### src/rtl/regfile_wport_arbiter_if.sv
// Writeback request channels and regfile write-port strobes shared by the
// arbiter (slave) and the writeback sources / regfile side (master).
interface regfile_wport_arbiter_if #(
  parameter int DATA_W = 64,
  parameter int ADDR_W = 5
);
  logic              req0_valid;
  logic [ADDR_W-1:0] req0_addr;
  logic [DATA_W-1:0] req0_data;
  logic              req0_ready;
  logic              req1_valid;
  logic [ADDR_W-1:0] req1_addr;
  logic [DATA_W-1:0] req1_data;
  logic              req1_ready;
  logic              we3;
  logic [ADDR_W-1:0] wa3;
  logic [DATA_W-1:0] wd3;
  logic              grant_id;
  logic              init_done;

  modport master (
    output req0_valid, req0_addr, req0_data,
    output req1_valid, req1_addr, req1_data,
    input  req0_ready, req1_ready,
    input  we3, wa3, wd3, grant_id, init_done
  );

  modport slave (
    input  req0_valid, req0_addr, req0_data,
    input  req1_valid, req1_addr, req1_data,
    output req0_ready, req1_ready,
    output we3, wa3, wd3, grant_id, init_done
  );
endinterface

### src/rtl/regfile_wport_arbiter.sv
// Owns the regfile write port: zeroes X0..X30 after reset, then round-robins
// the port between the ALU (req0) and load (req1) writeback requesters.
module regfile_wport_arbiter #(
  parameter int DATA_W         = 64,
  parameter int ADDR_W         = 5,
  parameter bit CLEAR_ON_RESET = 1'b1
) (
  input  logic                  clk,
  input  logic                  reset,
  regfile_wport_arbiter_if.slave bus
);

  typedef enum logic {INIT, RUN} state_e;

  localparam logic [ADDR_W-1:0] LAST_CLR = ADDR_W'(30);
  localparam logic [ADDR_W-1:0] XZR      = '1;

  state_e            state_q;
  logic [ADDR_W-1:0] cnt_q;
  logic              last_grant_q;
  logic              we3_q;
  logic [ADDR_W-1:0] wa3_q;
  logic [DATA_W-1:0] wd3_q;
  logic              grant_id_q;
  logic              init_done_q;

  logic              rdy0_d;
  logic              rdy1_d;
  logic              hs_d;
  logic              gnt_src_d;
  logic [ADDR_W-1:0] gnt_addr_d;
  logic [DATA_W-1:0] gnt_data_d;

  // On a tie the requester that did not win last time is accepted.
  always_comb begin
    rdy0_d = 1'b0;
    rdy1_d = 1'b0;
    if (!reset && state_q == RUN) begin
      if (bus.req0_valid && bus.req1_valid) begin
        rdy0_d = last_grant_q;
        rdy1_d = !last_grant_q;
      end else begin
        rdy0_d = bus.req0_valid;
        rdy1_d = bus.req1_valid;
      end
    end
    hs_d       = rdy0_d | rdy1_d;
    gnt_src_d  = rdy1_d;
    gnt_addr_d = rdy1_d ? bus.req1_addr : bus.req0_addr;
    gnt_data_d = rdy1_d ? bus.req1_data : bus.req0_data;
  end

  always_ff @(posedge clk) begin
    if (reset) begin
      state_q      <= CLEAR_ON_RESET ? INIT : RUN;
      init_done_q  <= !CLEAR_ON_RESET;
      cnt_q        <= '0;
      last_grant_q <= 1'b1;
      we3_q        <= 1'b0;
      wa3_q        <= '0;
      wd3_q        <= '0;
      grant_id_q   <= 1'b0;
    end else begin
      case (state_q)
        INIT: begin
          we3_q <= 1'b1;
          wa3_q <= cnt_q;
          wd3_q <= '0;
          cnt_q <= cnt_q + 1'b1;
          if (cnt_q == LAST_CLR) begin
            state_q     <= RUN;
            init_done_q <= 1'b1;
          end
        end
        RUN: begin
          if (hs_d) begin
            grant_id_q   <= gnt_src_d;
            last_grant_q <= gnt_src_d;
          end
          // XZR grants complete the handshake but never strobe the port.
          if (hs_d && gnt_addr_d != XZR) begin
            we3_q <= 1'b1;
            wa3_q <= gnt_addr_d;
            wd3_q <= gnt_data_d;
          end else begin
            we3_q <= 1'b0;
          end
        end
      endcase
    end
  end

  assign bus.req0_ready = rdy0_d;
  assign bus.req1_ready = rdy1_d;
  assign bus.we3        = we3_q;
  assign bus.wa3        = wa3_q;
  assign bus.wd3        = wd3_q;
  assign bus.grant_id   = grant_id_q;
  assign bus.init_done  = init_done_q;

endmodule

### src/flat_wrapper.sv
// flat-port wrapper written by rule: the top's interface ports become plain ports
module regfile_wport_arbiter_flat 
#(
  parameter int DATA_W         = 64,
  parameter int ADDR_W         = 5,
  parameter bit CLEAR_ON_RESET = 1'b1
)
  (clk, reset, bus_req0_valid, bus_req0_addr, bus_req0_data, bus_req1_valid, bus_req1_addr, bus_req1_data, bus_req0_ready, bus_req1_ready, bus_we3, bus_wa3, bus_wd3, bus_grant_id, bus_init_done);
  regfile_wport_arbiter_if #(.DATA_W(DATA_W), .ADDR_W(ADDR_W)) bus_i ();
  input  logic clk;
  input  logic reset;
  input wire logic [$bits(bus_i.req0_valid)-1:0] bus_req0_valid;
  input wire logic [$bits(bus_i.req0_addr)-1:0] bus_req0_addr;
  input wire logic [$bits(bus_i.req0_data)-1:0] bus_req0_data;
  input wire logic [$bits(bus_i.req1_valid)-1:0] bus_req1_valid;
  input wire logic [$bits(bus_i.req1_addr)-1:0] bus_req1_addr;
  input wire logic [$bits(bus_i.req1_data)-1:0] bus_req1_data;
  output wire logic [$bits(bus_i.req0_ready)-1:0] bus_req0_ready;
  output wire logic [$bits(bus_i.req1_ready)-1:0] bus_req1_ready;
  output wire logic [$bits(bus_i.we3)-1:0] bus_we3;
  output wire logic [$bits(bus_i.wa3)-1:0] bus_wa3;
  output wire logic [$bits(bus_i.wd3)-1:0] bus_wd3;
  output wire logic [$bits(bus_i.grant_id)-1:0] bus_grant_id;
  output wire logic [$bits(bus_i.init_done)-1:0] bus_init_done;
  assign bus_i.req0_valid = bus_req0_valid;
  assign bus_i.req0_addr = bus_req0_addr;
  assign bus_i.req0_data = bus_req0_data;
  assign bus_i.req1_valid = bus_req1_valid;
  assign bus_i.req1_addr = bus_req1_addr;
  assign bus_i.req1_data = bus_req1_data;
  assign bus_req0_ready = bus_i.req0_ready;
  assign bus_req1_ready = bus_i.req1_ready;
  assign bus_we3 = bus_i.we3;
  assign bus_wa3 = bus_i.wa3;
  assign bus_wd3 = bus_i.wd3;
  assign bus_grant_id = bus_i.grant_id;
  assign bus_init_done = bus_i.init_done;
  regfile_wport_arbiter #(.DATA_W(DATA_W), .ADDR_W(ADDR_W), .CLEAR_ON_RESET(CLEAR_ON_RESET)) u_core (.clk(clk), .reset(reset), .bus(bus_i));
endmodule
### config.mk
export PLATFORM = asap7
export DESIGN_NAME = regfile_wport_arbiter_flat
export DESIGN_NICKNAME = d
export VERILOG_FILES = /design/src/rtl/regfile_wport_arbiter_if.sv /design/src/rtl/regfile_wport_arbiter.sv /design/src/flat_wrapper.sv
export SDC_FILE = /design/constraint.sdc
export NUM_CORES = 1
export LEC_CHECK = 0
export ABC_AREA = 0
export ABC_CLOCK_PERIOD_IN_PS = 235
export BUFFER_PORTS_ARGS = -buffer_cell BUFx2_ASAP7_75t_R
export CELL_PAD_IN_SITES_DETAIL_PLACEMENT = 0
export CELL_PAD_IN_SITES_GLOBAL_PLACEMENT = 1
export CORE_ASPECT_RATIO = 1.25
export CORE_MARGIN = 1.5
export CORE_UTILIZATION = 35
export CORNER = BC
export CTS_BUF_LIST = BUFx16f_ASAP7_75t_R
export DETAILED_ROUTE_END_ITERATION = 8
export GPL_TIMING_DRIVEN = 0
export PLACE_DENSITY_LB_ADDON = 0.1
export SLEW_MARGIN = 10
export SYNTH_ARGS = -nofsm -noshare
export SYNTH_HDL_FRONTEND = slang
export SYNTH_SLANG_ARGS = --single-unit
### constraint.sdc
# times in ps, capacitances in fF
create_clock -name clk -period 235 [get_ports clk]
set_input_delay 11.75 -clock clk [delete_from_list [all_inputs] [get_ports clk]]
set_output_delay 11.75 -clock clk [all_outputs]
set_load 1 [all_outputs]
### asap7_excerpts/config.mk
# From asap7/config.mk (excerpt)
# A value set with ?= is a default, which the design's own settings replace.
export DONT_USE_CELLS          = *x1p*_ASAP7* *xp*_ASAP7*
export DONT_USE_CELLS          += SDF* ICG*
export MIN_ROUTING_LAYER       ?= M2
export MIN_CLK_ROUTING_LAYER   ?= M4
export MAX_ROUTING_LAYER       ?= M7
### asap7_excerpts/tech.lef
# From asap7/lef/asap7_tech_1x_201209.lef (excerpt)
LAYER M2
  TYPE ROUTING ;
  DIRECTION HORIZONTAL ;
  WIDTH 0.018 ;
  PITCH 0.045 0.036 ;
END M2
LAYER M3
  TYPE ROUTING ;
  DIRECTION VERTICAL ;
  PITCH 0.036 ;
  WIDTH 0.018 ;
END M3
LAYER M4
  TYPE ROUTING ;
  DIRECTION HORIZONTAL ;
  PITCH 0.048 ;
  WIDTH 0.024 ;
END M4
LAYER M5
  TYPE ROUTING ;
  DIRECTION VERTICAL ;
  PITCH 0.048 ;
  WIDTH 0.024 ;
END M5
LAYER M6
  TYPE ROUTING ;
  DIRECTION HORIZONTAL ;
  PITCH 0.064 ;
  WIDTH 0.032 ;
END M6
LAYER M7
  TYPE ROUTING ;
  DIRECTION VERTICAL ;
  PITCH 0.064 ;
  WIDTH 0.032 ;
  TYPE ROUTING ;
  DIRECTION VERTICAL ;
END M7
# From asap7/lef/asap7sc7p5t_28_R_1x_220121a.lef (excerpt)
SITE asap7sc7p5t
  CLASS CORE ;
  SIZE 0.054 BY 0.270 ;
END asap7sc7p5t
### asap7_excerpts/setRC.tcl
# From asap7/setRC.tcl (excerpt)
# Resistance in kohm and capacitance in fF, per um of wire. Final timing uses extracted values instead.
set_layer_rc -layer M2 -resistance 4.62311E-02 -capacitance 1.84542E-01
set_layer_rc -layer M3 -resistance 3.63251E-02 -capacitance 1.53955E-01
set_layer_rc -layer M4 -resistance 2.03083E-02 -capacitance 1.89434E-01
set_layer_rc -layer M5 -resistance 1.93005E-02 -capacitance 1.71593E-01
set_layer_rc -layer M6 -resistance 1.18619E-02 -capacitance 1.76146E-01
set_layer_rc -layer M7 -resistance 1.25311E-02 -capacitance 1.47030E-01
set_wire_rc -signal -resistance 3.23151E-02 -capacitance 1.73323E-01
set_wire_rc -clock -resistance 5.13971E-02 -capacitance 1.44549E-01
### asap7_excerpts/cells.lib
/* An excerpt, not the whole library; the values are those that the flow read. It holds, for a
   selection of cell families, the type with the most total area after synthesis (run 1). It also
   covers part of the worst setup path after layout (run 1). Some of that path's arcs have their
   delay table, with only the index points near the path's slews and loads. Units and nominal
   conditions, the same in each file, are given once. Everything else is left out. */
/* asap7/lib/NLDM/asap7sc7p5t_AO_RVT_FF_nldm_211120.lib.gz */
library (asap7sc7p5t_AO_RVT_FF_nldm_211120) {
  delay_model : table_lookup;
  capacitive_load_unit (1,ff);
  leakage_power_unit : "1pW";
  time_unit : "1ps";
  voltage_unit : "1V";
  nom_temperature : 0;
  nom_voltage : 0.77;
  operating_conditions (PVT_0P77V_0C) {
    process : 1;
    temperature : 0;
    voltage : 0.77;
  }
  lu_table_template (delay_template_7x7_x1) {
    variable_1 : input_net_transition;
    variable_2 : total_output_net_capacitance;
  }
  cell (AOI21x1_ASAP7_75t_R) {
    area : 0.11664;
    pin (Y) {
      direction : output;
      function : "(!A1 * !B) + (!A2 * !B)";
      max_capacitance : 23.04;
      timing () {
        related_pin : "A1";
        timing_sense : negative_unate;
        timing_type : combinational;
        cell_rise (delay_template_7x7_x1) {
          index_1 ("10, 20, 40");
          index_2 ("0.36, 0.72, 1.44");
          values ( \
            "6.90835, 8.06032, 10.0689", \
            "8.19471, 9.52115, 11.8893", \
            "10.0914, 11.7436, 14.5985" \
          );
        }
      }
    }
    pin (A1) {
      direction : input;
      capacitance : 1.23979;
    }
    pin (A2) {
      direction : input;
      capacitance : 1.08977;
    }
    pin (B) {
      direction : input;
      capacitance : 1.24162;
    }
  }
}
/* asap7/lib/NLDM/asap7sc7p5t_INVBUF_RVT_FF_nldm_220122.lib.gz */
library (asap7sc7p5t_INVBUF_RVT_FF_nldm_211120) {
  lu_table_template (delay_template_7x7_x1) {
    variable_1 : input_net_transition;
    variable_2 : total_output_net_capacitance;
  }
  cell (BUFx3_ASAP7_75t_R) {
    area : 0.08748;
    pin (Y) {
      direction : output;
      function : "A";
      max_capacitance : 92.16;
      timing () {
        related_pin : "A";
        timing_sense : positive_unate;
        timing_type : combinational;
        cell_rise (delay_template_7x7_x1) {
          index_1 ("10, 20");
          index_2 ("1.44, 2.88, 5.76");
          values ( \
            "13.1278, 14.7776, 17.6644", \
            "15.8255, 17.495, 20.3944" \
          );
        }
      }
    }
    pin (A) {
      direction : input;
      capacitance : 0.693513;
    }
  }
  cell (INVx1_ASAP7_75t_R) {
    area : 0.04374;
    pin (Y) {
      direction : output;
      function : "!A";
      max_capacitance : 46.08;
      timing () {
        related_pin : "A";
        timing_sense : negative_unate;
        timing_type : combinational;
        cell_fall (delay_template_7x7_x1) {
          index_1 ("10, 20");
          index_2 ("5.76, 11.52, 23.04");
          values ( \
            "17.9746, 31.2557, 57.8164", \
            "21.2492, 34.4354, 61.0358" \
          );
        }
      }
    }
    pin (A) {
      direction : input;
      capacitance : 0.683716;
    }
  }
}
/* asap7/lib/NLDM/asap7sc7p5t_OA_RVT_FF_nldm_211120.lib.gz */
library (asap7sc7p5t_OA_RVT_FF_nldm_211120) {
  cell (OA21x2_ASAP7_75t_R) {
    area : 0.10206;
    leakage_power () {
      value : 118.393;
    }
    pin (Y) {
      direction : output;
      function : "(A1 * B) + (A2 * B)";
      max_capacitance : 92.16;
    }
    pin (A1) {
      direction : input;
      capacitance : 0.618357;
    }
    pin (A2) {
      direction : input;
      capacitance : 0.64849;
    }
    pin (B) {
      direction : input;
      capacitance : 0.636321;
    }
  }
}
/* asap7/lib/NLDM/asap7sc7p5t_SIMPLE_RVT_FF_nldm_211120.lib.gz */
library (asap7sc7p5t_SIMPLE_RVT_FF_nldm_250407) {
  lu_table_template (delay_template_7x7) {
    variable_1 : input_net_transition;
    variable_2 : total_output_net_capacitance;
  }
  cell (AND3x1_ASAP7_75t_R) {
    area : 0.08748;
    cell_leakage_power : 64.4823;
    leakage_power () {
      value : 64.4823;
    }
    pin (Y) {
      direction : output;
      function : "(A * B * C)";
      max_capacitance : 46.08;
    }
    pin (A) {
      direction : input;
      capacitance : 0.653322;
    }
    pin (B) {
      direction : input;
      capacitance : 0.612447;
    }
    pin (C) {
      direction : input;
      capacitance : 0.645417;
    }
  }
  cell (OR4x1_ASAP7_75t_R) {
    area : 0.10206;
    pin (Y) {
      direction : output;
      function : "(A) + (B) + (C) + (D)";
      max_capacitance : 46.08;
      timing () {
        related_pin : "D";
        timing_sense : positive_unate;
        timing_type : combinational;
        cell_fall (delay_template_7x7) {
          index_1 ("5, 10, 20");
          index_2 ("0.72, 1.44, 2.88, 5.76");
          values ( \
            "25.4774, 28.3551, 33.0621, 40.9857", \
            "26.2724, 29.148, 33.85, 41.7729", \
            "27.7786, 30.6621, 35.3639, 43.2724" \
          );
        }
      }
    }
    pin (A) {
      direction : input;
      capacitance : 0.65693;
    }
    pin (B) {
      direction : input;
      capacitance : 0.613645;
    }
    pin (C) {
      direction : input;
      capacitance : 0.612334;
    }
    pin (D) {
      direction : input;
      capacitance : 0.630443;
    }
  }
}
/* asap7/lib/NLDM/asap7sc7p5t_SEQ_RVT_FF_nldm_220123.lib */
library (asap7sc7p5t_SEQ_RVT_FF_nldm_220123) {
  lu_table_template (delay_template_7x7) {
    variable_1 : input_net_transition;
    variable_2 : total_output_net_capacitance;
  }
  cell (DFFHQNx1_ASAP7_75t_R) {
    area : 0.2916;
    leakage_power () {
      value : 150.698;
    }
    pin (QN) {
      direction : output;
      function : "IQN";
      max_capacitance : 46.08;
      timing () {
        related_pin : "CLK";
        timing_sense : non_unate;
        timing_type : rising_edge;
        cell_rise (delay_template_7x7) {
          index_1 ("5, 10");
          index_2 ("0.72, 1.44, 2.88");
          values ( \
            "33.7549, 37.0862, 42.5329", \
            "35.3278, 38.6193, 44.0722" \
          );
        }
      }
    }
    pin (CLK) {
      direction : input;
      capacitance : 0.52201;
    }
    pin (D) {
      direction : input;
      capacitance : 0.62135;
    }
    ff (IQN,IQNN) {
      clocked_on : "CLK";
      next_state : "!D";
    }
  }
}
Use of the excerpt's cells after synthesis (run 1)

Cells by type:

| library cell     | number | total area (um2) |
|---|---|---|
| DFFHQNx1         | 79     | 23.036 |
| OA21x2           | 133    | 13.574 |
| AND3x1           | 135    | 11.810 |
| INVx1            | 80     | 3.499 |
| AOI21x1          | 6      | 0.700 |
| BUFx3            | 4      | 0.350 |
| OR4x1            | 2      | 0.204 |
| other types (18) | 171    | 14.915 |
| all cells        | 610    | 68.089 |

Worst setup path after layout (run 1), arc by arc

Extracted parasitics: loads include the wires, and delays are computed at the effective capacitance, not at the whole load.

Kind: reg2reg
Clock arrival at the launching flip-flop: 37.1 ps

Arcs:

| library cell | arc       | edges        | wire delay to the input (ps) | input slew (ps) | fanout | output load (fF) | arc delay (ps) | arrival at the output (ps) |
|---|---|---|---|---|---|---|---|---|
| DFFHQNx1     | CLK to QN | rise to rise | 0.0                          | 8.4             | 1      | 0.77             | 35.0           | 72.2 |
| BUFx3        | A to Y    | rise to rise | 0.1                          | 12.7            | 6      | 5.69             | 18.1           | 90.3 |
| INVx1        | A to Y    | rise to fall | 0.4                          | 15.0            | 7      | 8.51             | 25.3           | 116.0 |
| BUFx2        | A to Y    | fall to fall | 1.2                          | 46.8            | 10     | 8.47             | 33.2           | 150.4 |
| BUFx2        | A to Y    | fall to fall | 1.1                          | 26.5            | 10     | 8.47             | 28.0           | 179.5 |
| OA211x2      | C to Y    | fall to fall | 1.3                          | 26.6            | 1      | 0.71             | 32.8           | 213.5 |
| OR4x1        | D to Y    | fall to fall | 0.1                          | 9.3             | 1      | 1.54             | 29.3           | 242.9 |
| AOI21x1      | A1 to Y   | fall to rise | 0.2                          | 14.5            | 1      | 0.69             | 8.6            | 251.7 |

Data arrival time: 251.7 ps
Data required time: 261.3 ps
Setup slack: 9.6 ps

==> results.sh, run 1 <==
export IMPL_grt_pass1_wl_mm=3.103
export IMPL_power_density_nw_per_um2=12920
export IMPL_cts_htree_levels=3
export IMPL_start_util=0.3562
export IMPL_synth_xor_area_share=0.002355
export IMPL_syn_nets=752
export IMPL_synthSimpleGateAreaFrac=0.2266
export IMPL_cp_top_family="buffers and inverters"
export IMPL_cts_made_buffers=9
export IMPL_num_antenna_cells=0
export IMPL_power_leakage_nw=68.50
export IMPL_max_slew_worst_pin_slew_ps=54.93
export IMPL_syn_avg_cell_area_um2=0.1116
export IMPL_ys_ff_latch=79
export IMPL_dieArea_um2=287.7
export IMPL_drt_iter0_drc=91
export IMPL_grt_pass1_vias=6128
export IMPL_synth_adder_area_share=0
export IMPL_max_stage_delay_ps=35
export IMPL_cp_common_cell="BUFx2"
export IMPL_cp_cell_sequence="BUFx3 > INVx1 > BUFx2 > BUFx2 > OA211x2 > OR4x1 > AOI21x1"
export IMPL_grt_max_degree=13
export IMPL_io_pins=216
export IMPL_via_per_inst=6.452
export IMPL_rsz0062_at_grt="false"
export IMPL_placed_cell_area_um2=87.01
export IMPL_io_buffers=214
export IMPL_syn_inst=610
export IMPL_rows=57
export IMPL_hold_start="reset"
export IMPL_fin_nets=980
export IMPL_crit_path_max_fanout=10
export IMPL_startpoint="u_core.state_q"
export IMPL_fin_cells=956
export IMPL_synth_area_leaders="DFFHQNx1 34%, OA21x2 20%, AND3x1 17%"
export IMPL_rrSetupSlack_ps=10
export IMPL_cts_root_buf="BUFx16f"
export IMPL_ant_nets=0
export IMPL_yosysTopAreaCell="DFFHQNx1"
export IMPL_drive_gt1_frac=0.5273
export IMPL_setup_violations=0
export IMPL_r2r_start="u_core.state_q"
export IMPL_dp_cells=938
export IMPL_die_width_um=15.48
export IMPL_synth_comb_area_leader="compound AO/OA/AOI/OAI gates"
export IMPL_clk_pin_slew_ps=9
export IMPL_drt_total_wl_mm=2.054
export IMPL_clock_sinks=79
export IMPL_die_h_um=18.59
export IMPL_synthArstFlopShare=0
export IMPL_min_period_ps=225.4
export IMPL_syn_to_final_growth_pct=33.02
export IMPL_drv_cap=0
export IMPL_hold_viol_final=0
export IMPL_maxSlewHeadroom=0.8283
export IMPL_clkLatencyLatePin_ps=37
export IMPL_vias=6168
export IMPL_ys_seq_area_frac=0.3383
export IMPL_yosys_warnings=1
export IMPL_drtPass1Iterations=3
export IMPL_overflow=0
export IMPL_synth_compound_area_share=0.3081
export IMPL_ys_types=25
export IMPL_critPathKind="register to register"
export IMPL_drcViolationCount=0
export IMPL_yosys_top_cells_count="135 x AND3x1, 133 x OA21x2, 80 x INVx1"
export IMPL_path_buf_inv=4
export IMPL_coreArea_um2=191.1
export IMPL_grtUsageTotal=0.08460
export IMPL_wire_per_inst_um=2.149
export IMPL_required_ps=261
export IMPL_synth_most_common_cell="AND3x1"
export IMPL_finalCritPeriodShare=0.9592
export IMPL_ir_drop_uv=4826
export IMPL_critPathSlowestCell="DFFHQNx1"
export IMPL_synthFlopType="DFFHQNx1"
export IMPL_max_freq_mhz=4436
export IMPL_cp_start_kind="register"
export IMPL_design_area_um2=90.57
export IMPL_cp_arrival_ps=252
export IMPL_routabilityCongestion=0.5589
export IMPL_status="finished, final reports clean"
export IMPL_critPathCaptureType="register"
export IMPL_cts_tree="built"
export IMPL_syn_area_um2=68.09
export IMPL_clock_skew_ps=2.531
export IMPL_maxSlewViolCount=0
export IMPL_hold_class="input pin to register"
export IMPL_dp_hpwl_mm=1.635
export IMPL_hold_ws_ps=2.837
export IMPL_synth_top_cell_area_share=0.3383
export IMPL_cts_path_max_buffers=2
## per-layer routing
layer	global-route usage	share of wire	routed length [um]	up-vias
M1	-	-	-	2519
M2	0.1701	0.37	764	3132
M3	0.1750	0.47	974	381
M4	0.02806	0.080	165	136
M5	0.03898	0.074	151	0
M6	0	0	0	0
M7	0	0	0	-
## cell type report
class | count | area [um^2]
Clock buffer | 9 | 2.887
Clock inverter | 6 | 0.3645
Buffer | 63 | 4.986
Fill cell | 1133 | 100.6
Multi-Input combinational cell | 387 | 36.57
Timing Repair Buffer | 217 | 15.83
Inverter | 81 | 3.572
Tap cell | 114 | 3.324
Sequential cell | 79 | 23.04
## where the power goes
part | total, W | switching, W | internal [W]
Combinational | 0.0000799 | 0.0000301 | 0.0000498
Clock | 0.000574 | 0.000218 | 0.000356
Sequential | 0.000516 | 0.00000243 | 0.000514
## flip-flops by register name (all words and copies together) (netlist names)
name and flops:
u_core.last_grant_q 1, u_core.cnt_q 5, u_core.bus.wd3 64, u_core.bus.we3 1
u_core.state_q 1, u_core.bus.init_done 1, u_core.bus.wa3 5, u_core.bus.grant_id 1
## placed cells by master (no fill, tap or decap), types with 2 or more instances in the layout
| master | netlist | layout |
|---|---|---|
| BUFx2 | 55 | 270 |
| AND3x1 | 135 | 135 |
| OA21x2 | 133 | 133 |
| INVx1 | 80 | 81 |
| DFFHQNx1 | 79 | 79 |
| AO21x1 | 68 | 68 |
| NAND2x1 | 12 | 12 |
| BUFx16f | 0 | 9 |
| AND2x2 | 7 | 7 |
| AOI21x1 | 6 | 6 |
| OR3x1 | 6 | 6 |
| BUFx3 | 4 | 5 |
| BUFx6f | 3 | 4 |
| OR2x2 | 3 | 3 |
| INVx3 | 1 | 3 |
| NOR2x1 | 3 | 3 |
| OA211x2 | 3 | 3 |
| INVx2 | 0 | 3 |
| AND5x1 | 2 | 2 |
| OR4x1 | 2 | 2 |
| AND4x1 | 2 | 2 |
## worst paths after layout
check | end | cells after the start
setup / recovery | u_core.bus.wa3[4] | 7
hold / removal | u_core.bus.grant_id | 4
setup reg to reg | u_core.bus.wa3[4] | 7
hold reg to reg | u_core.bus.wa3[0] | 1
## what timing repair did
action | CTS | global route
endpoints found under the hold margin | 7 | 0
hold buffers | 2 | 0
setup buffers | 0 | 1
gates resized for setup | 2 | 0
setup endpoints to repair | 3 | 56
## metrics by stage
stage | TNS (ps) | power [W] | setup slack, ps | utilization
CTS | 0 | 0.001175 | 3.513 | 0.4734
finish | 0 | 0.001170 | 9.584 | 0.4738
detailed placement | -7.153 | 0.0006081 | -2.986 | 0.4552
global route | 0 | 0.001193 | 0.3640 | 0.4738
global placement | -2.036 | 0.0006073 | -1.143 | 0.4552
floorplan | 0 | 0.0005493 | 22.71 | -
## worst reg2reg max path: stages, from the launching register on
cell	delay, ps
DFFHQNx1	35
BUFx3	18
INVx1	26
BUFx2	34
BUFx2	29
OA211x2	34
OR4x1	29
AOI21x1	9
## logic make-up after synthesis
group | Yosys count
xor+xnor | 1
compound gates | 212
buf+inv | 144
simple gates | 174
flops | 79
Power figures use the tool's default switching activity.
==> run 2: changes to the inputs <==
ABC_CLOCK_PERIOD_IN_PS = 290   (was 235)
PLACE_DENSITY = 0.86   (was unset)
PLACE_DENSITY_LB_ADDON = unset   (was 0.1)
clock period = 290 ps   (was 235 ps; I/O delays follow)
==> results.sh, run 2 (same netlist as run 1, synthesis figures left out) <==
export IMPL_hold_depth=4
export IMPL_critPathKind="register to register"
export IMPL_power_total_w=0.001021
export IMPL_drt_total_wl_mm=2.066
export IMPL_hold_viol_final=0
export IMPL_drive_gt1_frac=0.5273
export IMPL_drtPass1Iterations=3
export IMPL_hold_class="input pin to register"
export IMPL_ant_nets=0
export IMPL_routabilityCongestion=0.5515
export IMPL_io_buffers=214
export IMPL_wire_per_inst_um=2.161
export IMPL_drv_cap=0
export IMPL_vias=6164
export IMPL_grtUsageTotal=0.08473
export IMPL_setup_tns_ps=0
export IMPL_drt_iter0_drc=82
export IMPL_max_slew_worst_pin_slew_ps=48.73
export IMPL_cts_root_buf="BUFx16f"
export IMPL_die_h_um=18.59
export IMPL_cp_arrival_ps=261
export IMPL_dp_hpwl_mm=1.634
export IMPL_clkLatencyLatePin_ps=37
export IMPL_via_per_inst=6.448
export IMPL_cts_made_buffers=9
export IMPL_dieArea_um2=287.7
export IMPL_clk_pin_slew_ps=9
export IMPL_die_width_um=15.48
export IMPL_io_pins=216
export IMPL_dp_cells=938
export IMPL_required_ps=317
export IMPL_fin_cells=956
export IMPL_final_fill_count=1115
export IMPL_setup_violations=0
export IMPL_largest_reg_flops=64
export IMPL_num_antenna_cells=0
export IMPL_cts_tree="built"
export IMPL_cp_start_kind="register"
export IMPL_ir_drop_uv=4339
export IMPL_maxSlewViolCount=0
export IMPL_grt_max_degree=14
export IMPL_maxSlewHeadroom=0.8477
export IMPL_power_leakage_nw=68.83
export IMPL_layout_common_cells="271 x BUFx2, 135 x AND3x1, 133 x OA21x2, 81 x INVx1, 79 x DFFHQNx1"
export IMPL_min_period_ps=234.2
export IMPL_fin_nets=979
export IMPL_max_freq_mhz=4271
export IMPL_critPathCaptureType="register"
export IMPL_power_density_nw_per_um2=11220
export IMPL_status="finished, final reports clean"
export IMPL_setup_ws_ps=55.85
export IMPL_ff2ff_path_depth=9
export IMPL_grt_pass1_vias=5945
export IMPL_final_common_cell="BUFx2"
export IMPL_dp_slack_ps=53.70
export IMPL_clock_skew_ps=2.629
export IMPL_rsz0062_at_grt="false"
export IMPL_start_util=0.3562
export IMPL_rows=57
export IMPL_syn_to_final_growth_pct=33.66
export IMPL_grt_pass1_wl_mm=3.110
export IMPL_coreArea_um2=191.1
export IMPL_cts_htree_levels=3
export IMPL_finalCritPeriodShare=0.8074
export IMPL_crit_path_max_fanout=10
export IMPL_cts_setup_buffers=0
export IMPL_clock_sinks=79
export IMPL_hold_ws_ps=5.537
export IMPL_overflow=0
export IMPL_cts_path_max_buffers=2
export IMPL_drcViolationCount=0
run 2: cell count changes in the layout (fill, tap and decap cells not counted):
| cell | delta |
|---|---|
| BUFx2 | +1 |
| INVx2 | -2 |
| BUFx16f | +2 |
| BUFx6f | -1 |
| INVx3 | +1 |
| BUFx3 | -1 |
run 2: report_power, final:
part           total [W]  switching, W  internal [W]
Combinational  0.0000647     0.0000243     0.0000404
Sequential      0.000418    0.00000198      0.000416
Clock           0.000538      0.000188      0.000350
run 2: path summary, 6_finish.rpt:
| path | endpoint | slack, ps | start |
|---|---|---|---|
| hold reg to reg | u_core.bus.wa3[0] | 41 | u_core.bus.wa3[0] |
| setup reg to reg | u_core.bus.wa3[2] | 56 | u_core.state_q |
| hold / removal | u_core.bus.grant_id | 6 | reset |
| setup / recovery | u_core.bus.wa3[2] | 56 | u_core.state_q |
run 2: layout make-up:
class,count,area [um^2],area share
multi-input combinational,387,36.57,0.4018
sequential,79,23.04,0.2531
timing repair buffer,216,15.75,0.1730
buffer,63,4.913,0.05399
inverter,81,3.572,0.03925
clock buffer,11,3.528,0.03877
tap,114,3.324,0.03653
clock inverter,5,0.3208,0.003525
run 2: critical path: stages, from the launching register on:
cell      delay, ps
DFFHQNx1         35
BUFx3            18
OR2x2            17
AO211x2          26
INVx3            10
NAND2x2          11
AO21x1           30
BUFx2            29
AND4x1           28
OA21x2           18
run 2: per-stage QoR:
step / cell area [um^2] / util
4_1_cts: 91.01 / 0.4761
5_1_grt: 91.01 / 0.4761
6_report: 91.01 / 0.4761
2_1_floorplan: 68.09 / -
3_3_place_gp: 87.01 / 0.4552
3_5_place_dp: 87.01 / 0.4552
run 2: repair_timing:
action	in CTS	in global routing
hold buffers	2	0
hold endpoints to repair	7	0
gates resized for setup	0	0
run 2: metal layers:
layer	wire [um]	vias up	GRT usage
M7	0	-	0
M6	0	0	0
M5	191	0	0.05000
M4	167	163	0.02941
M3	912	328	0.1588
M2	795	3155	0.1792
M1	-	2518	-
==> run 3: changes to the inputs <==
ABC_CLOCK_PERIOD_IN_PS = 210   (was 290)
CORE_UTILIZATION = 33   (was 35)
PLACE_DENSITY = 0.85   (was 0.86)
clock period = 210 ps   (was 290 ps; I/O delays follow)
==> results.sh, run 3 (same netlist as run 1, synthesis figures left out) <==
export IMPL_status="finished, final reports clean"
export IMPL_grtUsageTotal=0.08227
export IMPL_setup_ws_ps=3.225
export IMPL_cp_common_cell="AND3x1"
export IMPL_largest_reg_flops=64
export IMPL_dp_slack_ps=-21.70
export IMPL_io_buffers=214
export IMPL_rrSetupSlack_ps=3
export IMPL_drtPass1Iterations=4
export IMPL_setup_tns_ps=0
export IMPL_power_total_w=0.001353
export IMPL_ir_drop_uv=6564
export IMPL_cp_cell_sequence="OR2x2 > AO211x2 > BUFx3 > BUFx2 > AND3x1 > AO21x1 > AND3x1 > OA21x2"
export IMPL_cts_made_buffers=9
export IMPL_maxSlewHeadroom=0.8742
export IMPL_dp_cells=942
export IMPL_cp_depth=8
export IMPL_critPathSlowestCell="DFFHQNx1"
export IMPL_power_leakage_nw=71.60
export IMPL_wire_per_inst_um=2.178
export IMPL_io_pins=216
export IMPL_power_density_nw_per_um2=14620
export IMPL_required_ps=237
export IMPL_maxSlewViolCount=0
export IMPL_m2_length_um=756
export IMPL_dp_hpwl_mm=1.678
export IMPL_cp_start_kind="register"
export IMPL_fin_nets=990
export IMPL_hold_start="reset"
export IMPL_coreArea_um2=203.9
export IMPL_setup_violations=0
export IMPL_p_clk_frac=0.507
export IMPL_routabilityCongestion=0.5383
export IMPL_drt_total_wl_mm=2.113
export IMPL_overflow=0
export IMPL_crit_path_max_fanout=10
export IMPL_switching_power_w=0.0002833
export IMPL_p_sw_frac=0.2094
export IMPL_ant_nets=0
export IMPL_rows=59
export IMPL_combPwrFrac=0.066
export IMPL_cts_root_buf="BUFx16f"
export IMPL_grt_max_degree=13
export IMPL_clkLatencyLatePin_ps=38
export IMPL_intPower_w=0.001070
export IMPL_max_freq_mhz=4836
export IMPL_cp_top_family="simple AND/OR/NAND/NOR gates"
export IMPL_pwr_share_seq=0.427
export IMPL_cts_path_max_buffers=2
export IMPL_wl_m4_um=165
export IMPL_route_m3_wl_um=983
export IMPL_rsz0062_at_grt="true"
export IMPL_max_slew_worst_pin_slew_ps=40.26
export IMPL_num_antenna_cells=0
export IMPL_max_stage_delay_ps=42
export IMPL_dieArea_um2=302.0
export IMPL_clk_pin_slew_ps=9
export IMPL_syn_to_final_growth_pct=35.91
export IMPL_drcViolationCount=0
export IMPL_die_h_um=19.06
export IMPL_grt_pass1_vias=5843
export IMPL_hold_depth=4
export IMPL_hold_class="input pin to register"
export IMPL_hold_end="u_core.state_q"
export IMPL_cts_tree="built"
export IMPL_final_common_cell="BUFx2"
export IMPL_layout_common_cells="258 x BUFx2, 135 x AND3x1, 133 x OA21x2, 81 x INVx1, 79 x DFFHQNx1"
export IMPL_finalCritPeriodShare=0.9846
export IMPL_critPathCaptureType="register"
export IMPL_clock_skew_ps=3.048
export IMPL_fin_cells=970
export IMPL_clock_sinks=79
export IMPL_grt_pass1_wl_mm=3.099
export IMPL_start_util=0.3340
export IMPL_drt_iter0_drc=49
export IMPL_design_area_um2=92.54
export IMPL_placed_cell_area_um2=87.17
export IMPL_ff2ff_path_depth=8
export IMPL_r2r_end="u_core.bus.wd3[47]"
export IMPL_cp_arrival_ps=234
export IMPL_drv_cap=0
export IMPL_drive_gt1_frac=0.5352
export IMPL_cts_htree_levels=3
export IMPL_r2r_start="u_core.state_q"
export IMPL_min_period_ps=206.8
export IMPL_die_width_um=15.85
export IMPL_via_per_inst=6.326
export IMPL_path_buf_inv=2
export IMPL_vias=6136
export IMPL_hold_viol_final=0
export IMPL_critPathKind="register to register"
==> run 3: changes by cell type in the layout (fill, tap and decap cells not counted), sizes merged <==
cell,change
BUF,+10
==> run 3: layer usage <==
| layer | part of all wire | track usage |
|---|---|---|
| M4 | 0.078 | 0.02345 |
| M6 | 0 | 0 |
| M5 | 0.098 | 0.05281 |
| M7 | 0 | 0 |
| M2 | 0.36 | 0.1645 |
| M3 | 0.47 | 0.1629 |
==> run 3: final cells by class <==
type                            instances  area [um^2]
Clock inverter                          5       0.2916
Sequential cell                        79        23.04
Fill cell                            1171        111.3
Buffer                                 60        5.278
Tap cell                              118        3.441
Multi-Input combinational cell        387        36.64
Timing Repair Buffer                  230        17.06
Inverter                               81        3.587
Clock buffer                           10        3.208
==> run 3: power groups by stage <==
stage          logic [W]  clock network [W]  registers [W]
6_report       0.0000894           0.000686       0.000577
5_1_grt        0.0000934           0.000710       0.000577
4_1_cts        0.0000894           0.000693       0.000578
3_5_place_dp   0.0000883                  0       0.000592
3_3_place_gp   0.0000877                  0       0.000592
2_1_floorplan  0.0000232                  0       0.000591
==> run 3: timing repair <==
action | 4_1_cts | 5_1_grt
endpoints found under the setup margin | 71 | 69
setup buffers | 7 | 1
gates resized for setup | 22 | 6
hold buffers | 8 | 0
pin swaps | 4 | 4
hold endpoints to repair | 7 | 0
==> run 3: worst max path at each step <==
stage | start | end | slack [ps]
after floorplan | u_core.state_q | u_core.bus.wd3[10] | -1
after global placement | u_core.state_q | u_core.bus.wd3[19] | -21
after detailed placement | u_core.state_q | u_core.bus.wd3[21] | -22
after CTS | u_core.state_q | u_core.bus.wa3[3] | -2
after global routing | u_core.state_q | u_core.bus.wa3[3] | -2
final | u_core.state_q | u_core.bus.wd3[47] | 3
==> run 3: per-stage QoR <==
| stage | utilization | hold slack [ps] |
|---|---|---|
| global route | 0.4539 | 2.060 |
| detailed placement | 0.4276 | 20.80 |
| floorplan | - | 18.86 |
| CTS | 0.4531 | 0.6169 |
| global placement | 0.4276 | 20.53 |
| finish | 0.4539 | 3.266 |
==> run 3: worst reg2reg max path: cells and delay by family (launching register included) <==
family / cells / stage delay, ps
buf+inv: 2 / 44
flops: 1 / 42
simple gates: 3 / 58
compound gates: 3 / 52
